## src/rtl/seven_seg_scanner_n.sv

```systemverilog
// ---------------------------------------------------------------------------
// seven_seg_scanner_n
//   N-digit anode scanner for multiplexed common-anode 7-segment displays.
//   A single internal dwell counter times each digit, so no divided clock is
//   needed. Digits whose mask bit is clear are skipped. An optional blank gap
//   with every anode off separates consecutive digits to suppress ghosting.
//
// Ports
//   clk          in   1       system clock, rising edge
//   reset        in   1       synchronous, active-high
//   enable       in   1       1 = scan runs; 0 = timing frozen, all anodes off
//   digit_mask   in   DIGITS  bit i set: digit i takes part in the scan
//   anode        out  DIGITS  active-low anode drives (registered)
//   digit_sel    out  SEL_W   index of the lit/next digit (registered)
//   blanking     out  1       1 during the blank gap or while disabled
//   frame_start  out  1       1-clk pulse when the scan wraps to a lower/equal index
// ---------------------------------------------------------------------------
module seven_seg_scanner_n #(
  parameter  int unsigned DIGITS       = 4,
  parameter  int unsigned DWELL_CYCLES = 100000,
  parameter  int unsigned BLANK_CYCLES = 1000,
  localparam int unsigned SEL_W        = $clog2(DIGITS)
) (
  input  logic              clk,
  input  logic              reset,
  input  logic              enable,
  input  logic [DIGITS-1:0] digit_mask,
  output logic [DIGITS-1:0] anode,
  output logic [SEL_W-1:0]  digit_sel,
  output logic              blanking,
  output logic              frame_start
);

  localparam int unsigned CNT_MAX = (DWELL_CYCLES > BLANK_CYCLES) ? DWELL_CYCLES : BLANK_CYCLES;
  localparam int unsigned CNT_W   = (CNT_MAX > 1) ? $clog2(CNT_MAX) : 1;

  localparam logic [CNT_W-1:0] DWELL_LAST = CNT_W'(DWELL_CYCLES - 1);
  localparam logic [CNT_W-1:0] BLANK_LAST = (BLANK_CYCLES > 0) ? CNT_W'(BLANK_CYCLES - 1) : '0;

  typedef enum logic {
    ST_SHOW  = 1'b0,
    ST_BLANK = 1'b1
  } state_t;

  state_t            st, st_n;
  logic [SEL_W-1:0]  sel, sel_n;
  logic [CNT_W-1:0]  cnt, cnt_n;
  logic [SEL_W-1:0]  nxt_sel;
  logic [SEL_W-1:0]  cand;
  logic              found;
  logic              wrap, wrap_r;
  logic [DIGITS-1:0] anode_n;

  // Next enabled digit after sel, searching forward with wrap-around.
  // Falls back to sel itself when the mask is empty.
  always_comb begin
    nxt_sel = sel;
    found   = 1'b0;
    cand    = '0;
    for (int unsigned k = 1; k <= DIGITS; k++) begin
      cand = SEL_W'((32'(sel) + k) % DIGITS);
      if (!found && digit_mask[cand]) begin
        nxt_sel = cand;
        found   = 1'b1;
      end
    end
  end

  // Scan state register
  always_ff @(posedge clk) begin
    if (reset) begin
      st  <= ST_SHOW;
      sel <= '0;
      cnt <= '0;
    end else begin
      st  <= st_n;
      sel <= sel_n;
      cnt <= cnt_n;
    end
  end

  // Next-state logic; everything holds while enable is low so the remaining
  // dwell is preserved across a pause.
  always_comb begin
    st_n  = st;
    sel_n = sel;
    cnt_n = cnt;
    wrap  = 1'b0;
    if (enable) begin
      unique case (st)
        ST_SHOW: begin
          if (cnt == DWELL_LAST) begin
            cnt_n = '0;
            sel_n = nxt_sel;
            wrap  = (nxt_sel <= sel);
            st_n  = (BLANK_CYCLES == 0) ? ST_SHOW : ST_BLANK;
          end else begin
            cnt_n = cnt + CNT_W'(1);
          end
        end
        ST_BLANK: begin
          if (cnt == BLANK_LAST) begin
            cnt_n = '0;
            st_n  = ST_SHOW;
          end else begin
            cnt_n = cnt + CNT_W'(1);
          end
        end
        default: begin
          st_n = ST_SHOW;
        end
      endcase
    end
  end

  // At most one anode can be low: only the index equal to sel qualifies.
  always_comb begin
    anode_n = '1;
    for (int unsigned i = 0; i < DIGITS; i++) begin
      anode_n[i] = ~(enable && (st == ST_SHOW) && (sel == SEL_W'(i)) && digit_mask[i]);
    end
  end

  // Output register stage. The wrap flag is delayed one extra clk so the
  // frame_start pulse lines up with the registered digit_sel showing the
  // wrapped index.
  always_ff @(posedge clk) begin
    if (reset) begin
      anode       <= '1;
      digit_sel   <= '0;
      blanking    <= 1'b0;
      frame_start <= 1'b0;
      wrap_r      <= 1'b0;
    end else begin
      anode       <= anode_n;
      digit_sel   <= sel;
      blanking    <= (st == ST_BLANK) || !enable;
      wrap_r      <= wrap;
      frame_start <= wrap_r;
    end
  end

endmodule

```

## config.mk

```make
export PLATFORM = ihp-sg13g2
export DESIGN_NAME = seven_seg_scanner_n
export DESIGN_NICKNAME = d
export VERILOG_FILES = /design/src/rtl/seven_seg_scanner_n.sv
export SDC_FILE = /design/constraint.sdc
export NUM_CORES = 1
export LEC_CHECK = 0
export BUFFER_PORTS_ARGS = -buffer_cell sg13g2_buf_2
export CELL_PAD_IN_SITES_DETAIL_PLACEMENT = 1
export CELL_PAD_IN_SITES_GLOBAL_PLACEMENT = 2
export CORE_UTILIZATION = 39
export CTS_BUF_LIST = sg13g2_buf_16
export DETAILED_ROUTE_END_ITERATION = 8
export PLACE_DENSITY_LB_ADDON = 0.15
export SYNTH_ARGS = -nofsm -noshare
export SYNTH_HDL_FRONTEND = slang
export SYNTH_SLANG_ARGS = --single-unit
export TNS_END_PERCENT = 50
```

## constraint.sdc

```tcl
create_clock -name clk -period 1.7 [get_ports clk]
set_input_delay 0.255 -clock clk [delete_from_list [all_inputs] [get_ports clk]]
set_output_delay 0.255 -clock clk [all_outputs]
set_load 0.01 [all_outputs]
```

---- Yosys cells after proc, flatten, opt, wreduce, memory -nomap -nowiden ----
Cells that the tools add are included.
Widths: inputs -> output; s select.
operators by class
  reduce and logical (&&, ||, !) cells .... 20
  eq/ne operators ......................... 5
  bitwise operators ....................... 7
  add/sub/neg operators ................... 5
  shift-type cells ........................ 0
  div/mod/pow operators ................... 0
  muxes and demuxes ....................... 21
  $lt $le $gt $ge ......................... 5
  multipliers ............................. 0
operator list
  kind                   number
  $mux 17                2
  $pmux 17 s2            1
  $add 17x1->17 const B  1
  $eq 17x10->1 const B   1
  $eq 17x17->1 const B   1
  $logic_and 1x1->1      12
  $lt 2x3->1 const B     4
  $mux 1                 9
  $bmux 1 s2             4
  $mux 2                 4
  $not 1->1              7
  $add 2x1->2 const B    2
  $add 2x2->2 const B    2
  $eq 2x2->1 const B     2
  $logic_not 1->1        4
  $reduce_or 4->1        1
  $reduce_and 3->1       1
  $eq 2x1->1 const B     1
  $le 2x2->1             1
  $logic_not 2->1        1
  $pmux 1 s2             1
  $logic_or 1x1->1       1
storage, ports and cells
  memories ................................ 0
  RAM bits ................................ 0
  bits in latches ......................... 0
  output and inout port bits .............. 8
  bits in read-only memories .............. 0
  word-level logic and storage cells ...... 71
  flip-flop bits (word level) ............. 29

---- Depth between registers and ports, before layout ----
Gate-level depths: netlist of run 1.
  depth after elaboration ................. 14
  gate-level depth with buffers ........... 6
  mapped depth without buffers ............ 5

---- Least setup slack after synthesis of run 1 ----
Ideal clock, no wire load.
  path kind ............................... input to register
  start point ............................. in enable
  end point ............................... reg sel[0]
  setup slack ............................. 0.494 ns
  buffers on the path ..................... 0
  data arrival time ....................... 1.088 ns
  stages .................................. 5
  path through ............................ and4_2 and3_2 nand4_1 nand3b_1 mux2_1
between the ends
  longest elaborated chain between the ends .. 1
RTL lines
  element                            line  text
  from (decl)                        26    input logic enable,
  $reduce_and 3->1 (no source line)  --
  to (signal assigned)               77    sel <= sel_n;
  to (decl)                          46    logic [SEL_W-1:0] sel, sel_n;
No other way between the ends.
A chain may end at the register's enable or synchronous reset.

---- Worst setup path in the final report of run 1 ----
  start point ............................. reg cnt[1]
  end point ............................... reg sel[0]
between the ends
  longest elaborated chain between the ends .. 2
RTL lines
  element                            line  text
  from (decl)                        47    logic [CNT_W-1:0] cnt, cnt_n;
  from (signal assigned)             78    cnt <= cnt_n;
  $eq 17x17->1                       92    if (cnt == DWELL_LAST) begin
  $reduce_and 3->1 (no source line)  --
No other way between the ends.

==> out/results.tsv, run 1 <==
metric	value	unit
htree depth	3	
Routed WL	4.25	mm
global-route wire length before repair	7.14	mm
share of cells above drive strength 1	14.0	%
DPL Wire Length	3.24	mm
Yosys top cell area share	54.9	%
total grt overflow	0	
Crit path required time	1.74	ns
sequential share of the synthesized area	54.9	%
initial antenna violation count	0	
Post CTS Setup Buffer Count	0	
Slew @ Worst Pin	0.301	ns
FF+latch count, synth	29	
slowest stage delay, CP	0.24	ns
max-fanout violation count	0	
largest family of logic cells by synthesized area	simple AND/OR/NAND/NOR gates	
PD cells	598	mW/mm2
CTS sink count	29	
setup violators final	0	
GRT Resource Usage Total	4.94	%
Setup Skew	0.00342	ns
Crit Reg-Reg Startpoint	cnt[1]	
Compound-Gate Fraction of Synth Area	4.07	%
Pleak	194	nW
CP max-delay cell	nand4_1	
Max FO, Critical Path	5	
Slew Limit Fails	0	
PortBufs	14	
Mapped Cells	146	
WS Path Type	reg2reg	
count leader, synth	dfrbpq_1	
dominant cell type by area after synthesis	dfrbpq_1	
Avg Vias per Cell	5.32	
crit path cell chain	and4_2 > and3_2 > nand4_1 > nand3b_1 > mux2_1	
Die X	116	um
post-synthesis simple-gate area fraction	28.4	%
max cap viols	0	
synthesized area	0.00259	mm2
Antenna Violating Nets Remaining	0	
RSZ-0062 raised after global routing	false	
drt first pass iters	3	
post-synthesis mux area share	1.40	%
largest net degree at the start of global routing	9	
Remaining DRCs	0	
CTS tree	done	
DR vias	1063	
status	finished clean	
number of global-route vias before repair	1185	
fin crit share	76.4	%
Clk Latency, worst-skew pair	0.16	ns
clock-pin transition on the worst setup and hold timing paths	0.02	ns
worst hold stages	1	
PostCTS Resize Cnt	0	
Initial DRC Count	65	
CP startpoint	cnt[1]	
Final min period	1.30	ns
area growth from synthesis to layout	29.2	%
Main synth FF type	dfrbpq_1	
Worst Hold Class	reg2reg	
mean cell area of the mapped netlist	17.7	um2
Fmax	770	MHz
crit path capture type	flop	
largest cells by area after synthesis	dfrbpq_1, nor2_1, xor2_1, nand4_1, xnor2_1	
per-cell routed wire length	21.2	um
n_taps	0	
CTS Hold Buffers Added	0	
I/O Pins	15	
gpl congestion	0.453	
Yosys cell types	26	
Max-slew headroom	88.0	%
FP Rows	21	
Data arrival, critical path	1.34	ns
Die Y-Extent	116	um
CTS max path bufs	2	
n_diodes	0	
root buf cell	buf_16	
total CTS buffers	9	
CORE AREA	0.00644	mm2
HP Start	wrap_r	
initial core utilization	40.2	%
total of warnings raised by yosys	1	
maximum vdd drop	2510	uV
FF-to-FF path depth	5	
Die Area	0.0136	mm2
TNS Setup	0	ns
Net count, final	206	
Hold Vio Cnt, Final	0	
top post-synthesis cells by count	dfrbpq_1, nor2_1, nand2_1, nand4_1, xor2_1	
XOR/XNOR Fraction of Synth Area	8.98	%
final core utilization	51.9	%
crit path launch type	flop	
==> final cells by class <==
cell class	instances	area [um2]
fillers	431	3100
flip-flops and latches	29	1420
multi-input cells	108	1110
clock buffers	9	408
tie cells	29	210
repair buffers	18	156
inverters	4	21.8
clock inverters	3	16.3
==> stage by stage <==
stage | total power [mW] | cell area [um2] | worst slack [ns] | hold slack [ns] | instances
after floorplan | 0.955 | 2790 | 0.494 | 0.246 | 174
after global placement | 0.971 | 2920 | 0.305 | 0.248 | 188
after detailed placement | 0.971 | 2920 | 0.265 | 0.253 | 188
after CTS | 2.02 | 3340 | 0.365 | 0.260 | 200
after global routing | 2.06 | 3340 | 0.266 | 0.266 | 200
final | 2.00 | 3340 | 0.402 | 0.259 | 200
==> sequential cells by signal, summed over array words and instances (netlist names) <==
register     flops
anode            4
blanking         1
cnt             17
digit_sel        2
frame_start      1
sel              2
st               1
wrap_r           1
==> critical path, delay by kind of cell (launching register included) <==
| kind | cells | cell delay, ns |
|---|---|---|
| flops | 1 | 0.22 |
| mux | 1 | 0.15 |
| simple gates | 4 | 0.83 |
==> cell families (layout without fill, tap and decap cells) <==
family / Yosys count / after routing
other: 1 / 29
multiplexers: 2 / 2
XOR/XNOR: 16 / 16
AND/OR/NAND/NOR: 79 / 79
AO/OA/AOI/OAI: 11 / 11
buffers and inverters: 8 / 34
flip-flops: 29 / 29
==> final timing paths <==
check | end | slack, ns
min reg2reg | frame_start | 0.26
max | sel[0] | 0.40
min | frame_start | 0.26
max reg2reg | sel[0] | 0.40
==> where the power goes <==
part           internal [mW]  total (mW)  switching, mW
sequential             0.921       0.925        0.00392
combinational         0.0145      0.0411         0.0266
clock                  0.772        1.03          0.260
==> metal layers <==
layer | vias to the layer above | wire (um) | track usage, % | share of wire (%)
Metal1 | 604 | - | - | -
Metal2 | 457 | 2570 | 13.8 | 60
Metal3 | 2 | 1660 | 6.92 | 39
Metal4 | 0 | 14 | 0 | 0.33
Metal5 | - | 0 | 0 | 0
==> cells in the final DEF, fill, tap and decap left out, types with 2 or more instances in the layout <==
cell type / Yosys / layout
nor2b_1: 5 / 5
nor4_1: 4 / 4
tiehi: 1 / 29
dfrbpq_1: 29 / 29
buf_1: 4 / 4
mux2_1: 2 / 2
nand3b_1: 2 / 2
nand3_1: 6 / 6
xor2_1: 9 / 9
buf_16: 0 / 9
a22oi_1: 3 / 3
nor4_2: 2 / 2
buf_2: 0 / 14
nand2_1: 10 / 10
nand2b_1: 7 / 7
nor2_1: 25 / 25
a21oi_1: 7 / 7
nor3_1: 2 / 2
xnor2_1: 7 / 7
nand4_1: 10 / 10
inv_1: 4 / 7
Note: power is estimated with default switching activity, not from simulation.
==> run 2: changes to the inputs <==
Clock period 1.7 ns to 1.3 ns, I/O delays scaled along.
==> run 2 against run 1 <==
  * Utilization increased by 1.6 points
  * Critical path depth increased by 1
  * Worst hold slack got worse by 0.050 ns
  * Clock-buffer cell count unchanged
  * Sequential cell count unchanged
  * Wire length increased by 6.0%
  * Clock skew decreased by 0.0027 ns
  * Final area increased by 3.0%
  * Highest routed layer unchanged
==> out/results.tsv, run 2 (synthesis gave the netlist of run 1 again) <==
metric	value	unit
WS Path Type	reg2reg	
clock-pin transition on the worst setup and hold timing paths	0.02	ns
largest net degree at the start of global routing	9	
PortBufs	14	
CORE AREA	0.00644	mm2
Slew @ Worst Pin	0.223	ns
internal power	2.24	mW
DRT Metal2 WL	2.66	mm
initial core utilization	40.2	%
n_taps	0	
Antenna Violating Nets Remaining	0	
critical path's top delay family	simple AND/OR/NAND/NOR gates	
CTS Hold Buffers Added	0	
FF-to-FF End	sel[1]	
global-route wire length before repair	7.41	mm
net switching power figure	0.382	mW
Hold Vio Cnt, Final	0	
initial antenna violation count	0	
Crit Reg-Reg Startpoint	cnt[1]	
number of global-route vias before repair	1221	
Crit path required time	1.34	ns
gpl congestion	0.454	
share of cells above drive strength 1	15.6	%
drt first pass iters	4	
Routed WL	4.50	mm
total CTS buffers	9	
FP Rows	21	
Metal3 Wirelength	1.82	mm
maximum vdd drop	5320	uV
fin crit share	93.4	%
n_diodes	0	
Max FO, Critical Path	4	
Remaining DRCs	0	
Die Area	0.0136	mm2
part of the power in registers	46.3	%
I/O Pins	15	
max reg flops	17	
slowest stage delay, CP	0.21	ns
worst hold stages	2	
proportion of power drawn by the clock network	51.6	%
DP Area	0.00299	mm2
CP max-delay cell	and4_2	
Die X	116	um
DPL Wire Length	3.43	mm
Max-slew headroom	91.1	%
max cap viols	0	
setup violators final	0	
Largest Register	cnt	
crit path cell chain	and4_2 > and3_2 > nand4_1 > buf_1 > mux2_1 > nor2b_1	
GRT Resource Usage Total	5.11	%
status	finished clean	
total grt overflow	0	
flop2flop setup slack	0.09	ns
CTS max path bufs	2	
area growth from synthesis to layout	33.1	%
final setup margin	0.0853	ns
Slew Limit Fails	0	
crit path launch type	flop	
CTS tree	done	
Regs by FF count	cnt (17), anode (4)	
TNS Setup	0	ns
CTS sink count	29	
Data arrival, critical path	1.25	ns
most frequent cells in the layout	tiehi, dfrbpq_1, nor2_1	
final instance area	0.00344	mm2
Initial DRC Count	45	
Final min period	1.21	ns
Pleak	190	nW
crit path capture type	flop	
Clk Latency, worst-skew pair	0.16	ns
FF-to-FF path depth	6	
HP Start	digit_mask[2]	
Worst Hold Class	in2reg	
Setup Skew	0.000685	ns
Fmax	823	MHz
Avg Vias per Cell	5.19	
commonest non-fill, non-tap cell in the layout	tiehi	
Die Y-Extent	116	um
combinational share of power	2.2	%
max-fanout violation count	0	
root buf cell	buf_16	
sw frac	14.6	%
Net count, final	218	
RSZ-0062 raised after global routing	false	
PD cells	761	mW/mm2
DR WL Metal4	13	um
DR vias	1101	
per-cell routed wire length	21.2	um
DP Worst Slack	0.0380	ns
htree depth	3	
CP bufs+invs	1	
max layer used	Metal4	
Endpoint, Worst Hold	anode[2]	
==> run 2: cell count changes in the layout (fill, tap and decap cells not counted) <==
| cell | change |
|---|---|
| buf_1 | +10 |
| buf_2 | +1 |
| dfrbpq_1 | -3 |
| buf_4 | +1 |
| dfrbpq_2 | +3 |
==> run 2: what timing repair did <==
action	CTS	global route
setup buffers	0	2
gates resized for setup	0	3
endpoints found under the setup margin	0	8
==> run 2: power groups by stage <==
stage	combinational [mW]	sequential [mW]	clock, mW
floorplan	0.0325	1.22	0
global placement	0.0538	1.22	0
detailed placement	0.0548	1.22	0
CTS	0.0552	1.21	1.37
global route	0.0656	1.21	1.41
finish	0.0564	1.21	1.35
==> run 2: through the flow <==
step	std cells	hold slack [ns]	total power, mW	util (%)
6_report	212	0.209	2.62	53.5
3_5_place_dp	198	0.253	1.27	46.4
5_1_grt	212	0.199	2.68	53.5
3_3_place_gp	198	0.253	1.27	46.4
4_1_cts	210	0.196	2.63	53.0
2_1_floorplan	174	0.246	1.25	-
==> run 2: worst max path at each step <==
stage          endpoint   start  slack, ns  depth (start not counted)
6_report         sel[1]  cnt[1]       0.09                          6
5_1_grt          sel[1]  cnt[2]       0.01                          6
4_1_cts          sel[0]  cnt[0]       0.04                          5
3_5_place_dp     sel[0]  enable       0.04                          6
3_3_place_gp     sel[0]  enable       0.08                          6
2_1_floorplan    sel[0]  cnt[0]       0.11                          5
==> run 2: layout make-up <==
type	count	area, um2
clock buffer	9	408
clock inverter	3	16.3
multi-input combinational	108	1110
fill	426	3000
inverter	4	21.8
timing repair buffer	30	252
tie	29	210
sequential	29	1430
==> run 2: routing by layer <==
| layer | vias to the layer above | track usage (%) |
|---|---|---|
| Metal1 | 627 | - |
| Metal2 | 467 | 14.1 |
| Metal3 | 7 | 7.28 |
| Metal4 | 0 | 0 |
| Metal5 | - | 0 |
==> run 3: changes to the inputs <==
Settings changed: ABC_AREA from default to 1, CAP_MARGIN from default to 20, CORE_UTILIZATION 39 to 38.
Clock period 1.3 ns to 1.18 ns, I/O delays scaled along.
==> run 3 against run 2 <==
  * The run now ends with setup timing unresolved
  * Critical path depth increased by 5
  * Utilization increased by 0.37 points
  * First-iteration DRC count increased by 22%
  * Final cell count increased by 34%
  * Register-to-register slack got worse by 0.10 ns
  * Largest cell class unchanged
  * Highest routed layer unchanged
==> out/results.tsv, run 3 <==
metric	value	unit
top post-synthesis cells by count	nand2_1, nor2_1, dfrbpq_1	
crit path launch type	flop	
Clk Latency, worst-skew pair	0.16	ns
WHS	0.209	ns
Hold Vio Cnt, Final	0	
PortBufs	14	
Pleak	202	nW
largest family of logic cells by synthesized area	simple AND/OR/NAND/NOR gates	
CTS sink count	29	
per-cell routed wire length	20.3	um
n_diodes	0	
sequential share of the synthesized area	48.6	%
slowest stage delay, CP	0.25	ns
setup violators final	1	
area growth from synthesis to layout	33.8	%
TNS Setup	-0.0180	ns
Setup Skew	0.00319	ns
Max FO, Critical Path	7	
Avg Vias per Cell	5.22	
Worst Hold Class	in2reg	
total of warnings raised by yosys	1	
CORE AREA	0.00726	mm2
CTS Hold Buffers Added	0	
dominant cell type by area after synthesis	dfrbpq_1	
Die X	123	um
Die Y-Extent	123	um
final setup margin	-0.0180	ns
fillers	521	
Compound-Gate Fraction of Synth Area	4.22	%
initial antenna violation count	0	
total CTS buffers	9	
maximum vdd drop	8780	uV
Regs by FF count	cnt (17), anode (4)	
Yosys cell types	25	
htree depth	3	
PD cells	741	mW/mm2
mean cell area of the mapped netlist	14.1	um2
Slew @ Worst Pin	0.254	ns
fin crit share	102	%
global-route wire length before repair	9.32	mm
total power	2.90	mW
Top cell by count, worst path	nand2_1	
share of cells above drive strength 1	20.4	%
Main synth FF type	dfrbpq_1	
Largest Register	cnt	
largest cells by area after synthesis	dfrbpq_1, nand2_1, nor2_1, nand3_1, nor3_1	
XOR/XNOR Fraction of Synth Area	0.993	%
Antenna Violating Nets Remaining	0	
final core utilization	53.8	%
DPL Wire Length	4.32	mm
Slew Limit Fails	0	
Routed WL	5.77	mm
most frequent cells in the layout	nor2_1, nand2_1, tiehi	
n_taps	0	
Initial DRC Count	55	
WS Path Type	reg2reg	
Non-Filler Instances	284	
I/O Pins	15	
failing checks	setup timing	
post-synthesis mux area share	0	%
commonest non-fill, non-tap cell in the layout	nor2_1	
max reg flops	17	
RSZ-0062 raised after global routing	true	
post-synthesis simple-gate area fraction	38.6	%
number of global-route vias before repair	1611	
total grt overflow	0	
crit path cell chain	inv_4 > nand2_1 > nand2_1 > nor2_1 > nor2_2 > buf_1 > nand2_1 > nand3_1 > nand2_1 > nand2_2 > o21ai_1	
Crit path required time	1.20	ns
count leader, synth	nand2_1	
initial core utilization	40.2	%
DR vias	1483	
status	finished with violations	
FP Rows	22	
drt first pass iters	4	
Max-slew headroom	89.9	%
root buf cell	buf_16	
CTS max path bufs	2	
Mapped Cells	207	
Net count, final	290	
CP max-delay cell	dfrbpq_2	
Remaining DRCs	0	
Final min period	1.20	ns
clock-pin transition on the worst setup and hold timing paths	0.02	ns
gpl congestion	0.471	
Fmax	835	MHz
crit path capture type	flop	
synthesized area	0.00292	mm2
max-fanout violation count	0	
Die Area	0.0151	mm2
Inst Count DP	268	
largest net degree at the start of global routing	9	
CTS tree	done	
max cap viols	0	
Data arrival, critical path	1.22	ns
GRT Resource Usage Total	5.42	%
Yosys top cell area share	48.6	%
FF+latch count, synth	29	
==> run 3: cell types whose count changed in the layout (fill, tap and decap cells not counted), moves of 10 or more <==
| cell | delta |
|---|---|
| nand2_1 | +21 |
| inv_1 | +17 |
| nand2_2 | +11 |
| nor3_1 | +11 |
| buf_1 | +10 |
==> run 3: repair_timing <==
| item | CTS | global route |
|---|---|---|
| setup endpoints to repair | 1 | 11 |
| hold endpoints to repair | 0 | 0 |
| setup buffers | 0 | 4 |
| pin swaps | 0 | 8 |
| gates cloned | 0 | 0 |
| gates resized for setup | 6 | 23 |
==> run 3: final cells by class <==
class / instances / area (um2) / area share (%)
inverter: 23 / 132 / 3.39
clock buffer: 9 / 408 / 10.4
sequential: 29 / 1430 / 36.5
clock inverter: 3 / 16.3 / 0.418
tie: 29 / 210 / 5.38
multi-input combinational: 149 / 1350 / 34.5
timing repair buffer: 42 / 367 / 9.37
==> run 3: logic make-up (layout without fill, tap and decap cells) <==
family,Yosys count,count (layout)
AO/OA/AOI/OAI,13,13
other,1,29
XOR/XNOR,2,2
flip-flops,29,29
AND/OR/NAND/NOR,134,134
buffers and inverters,28,77
==> run 3: final timing paths <==
path,startpoint,end,slack [ns],depth (start not counted)
worst min register to register,wrap_r,frame_start,0.26,1
worst max register to register,sel[0],sel[1],-0.02,11
worst min-delay path,digit_mask[1],anode[1],0.21,2
worst max-delay path,sel[0],sel[1],-0.02,11
==> run 3: worst max-delay path, delay by kind of cell, from the launching register on <==
family,cells,cell delay [ns]
buffers and inverters,2,0.15
AOI/OAI and AO/OA,1,0.06
and+or+nand+nor,8,0.60
DFF,1,0.25
==> run 3: per-stage QoR <==
stage	setup WS, ns	area, um2
after floorplan	0.121	3130
after global placement	-0.0128	3340
after detailed placement	-0.0180	3340
after CTS	0.00240	3780
after global routing	-0.118	3910
final	-0.0180	3910
==> run 3: layer usage <==
| layer | up-vias | GRT usage (%) | routed length [um] |
|---|---|---|---|
| Metal4 | 0 | 0 | 32 |
| Metal2 | 659 | 12.9 | 3090 |
| Metal1 | 820 | - | - |
| Metal5 | - | 0 | 0 |
| Metal3 | 4 | 9.25 | 2650 |
==> run 3: power by group <==
part	internal [mW]	switching, mW	total, mW
combinational	0.0264	0.0586	0.0850
sequential	1.33	0.00188	1.33
clock	1.11	0.372	1.48
total	2.46	0.433	2.90
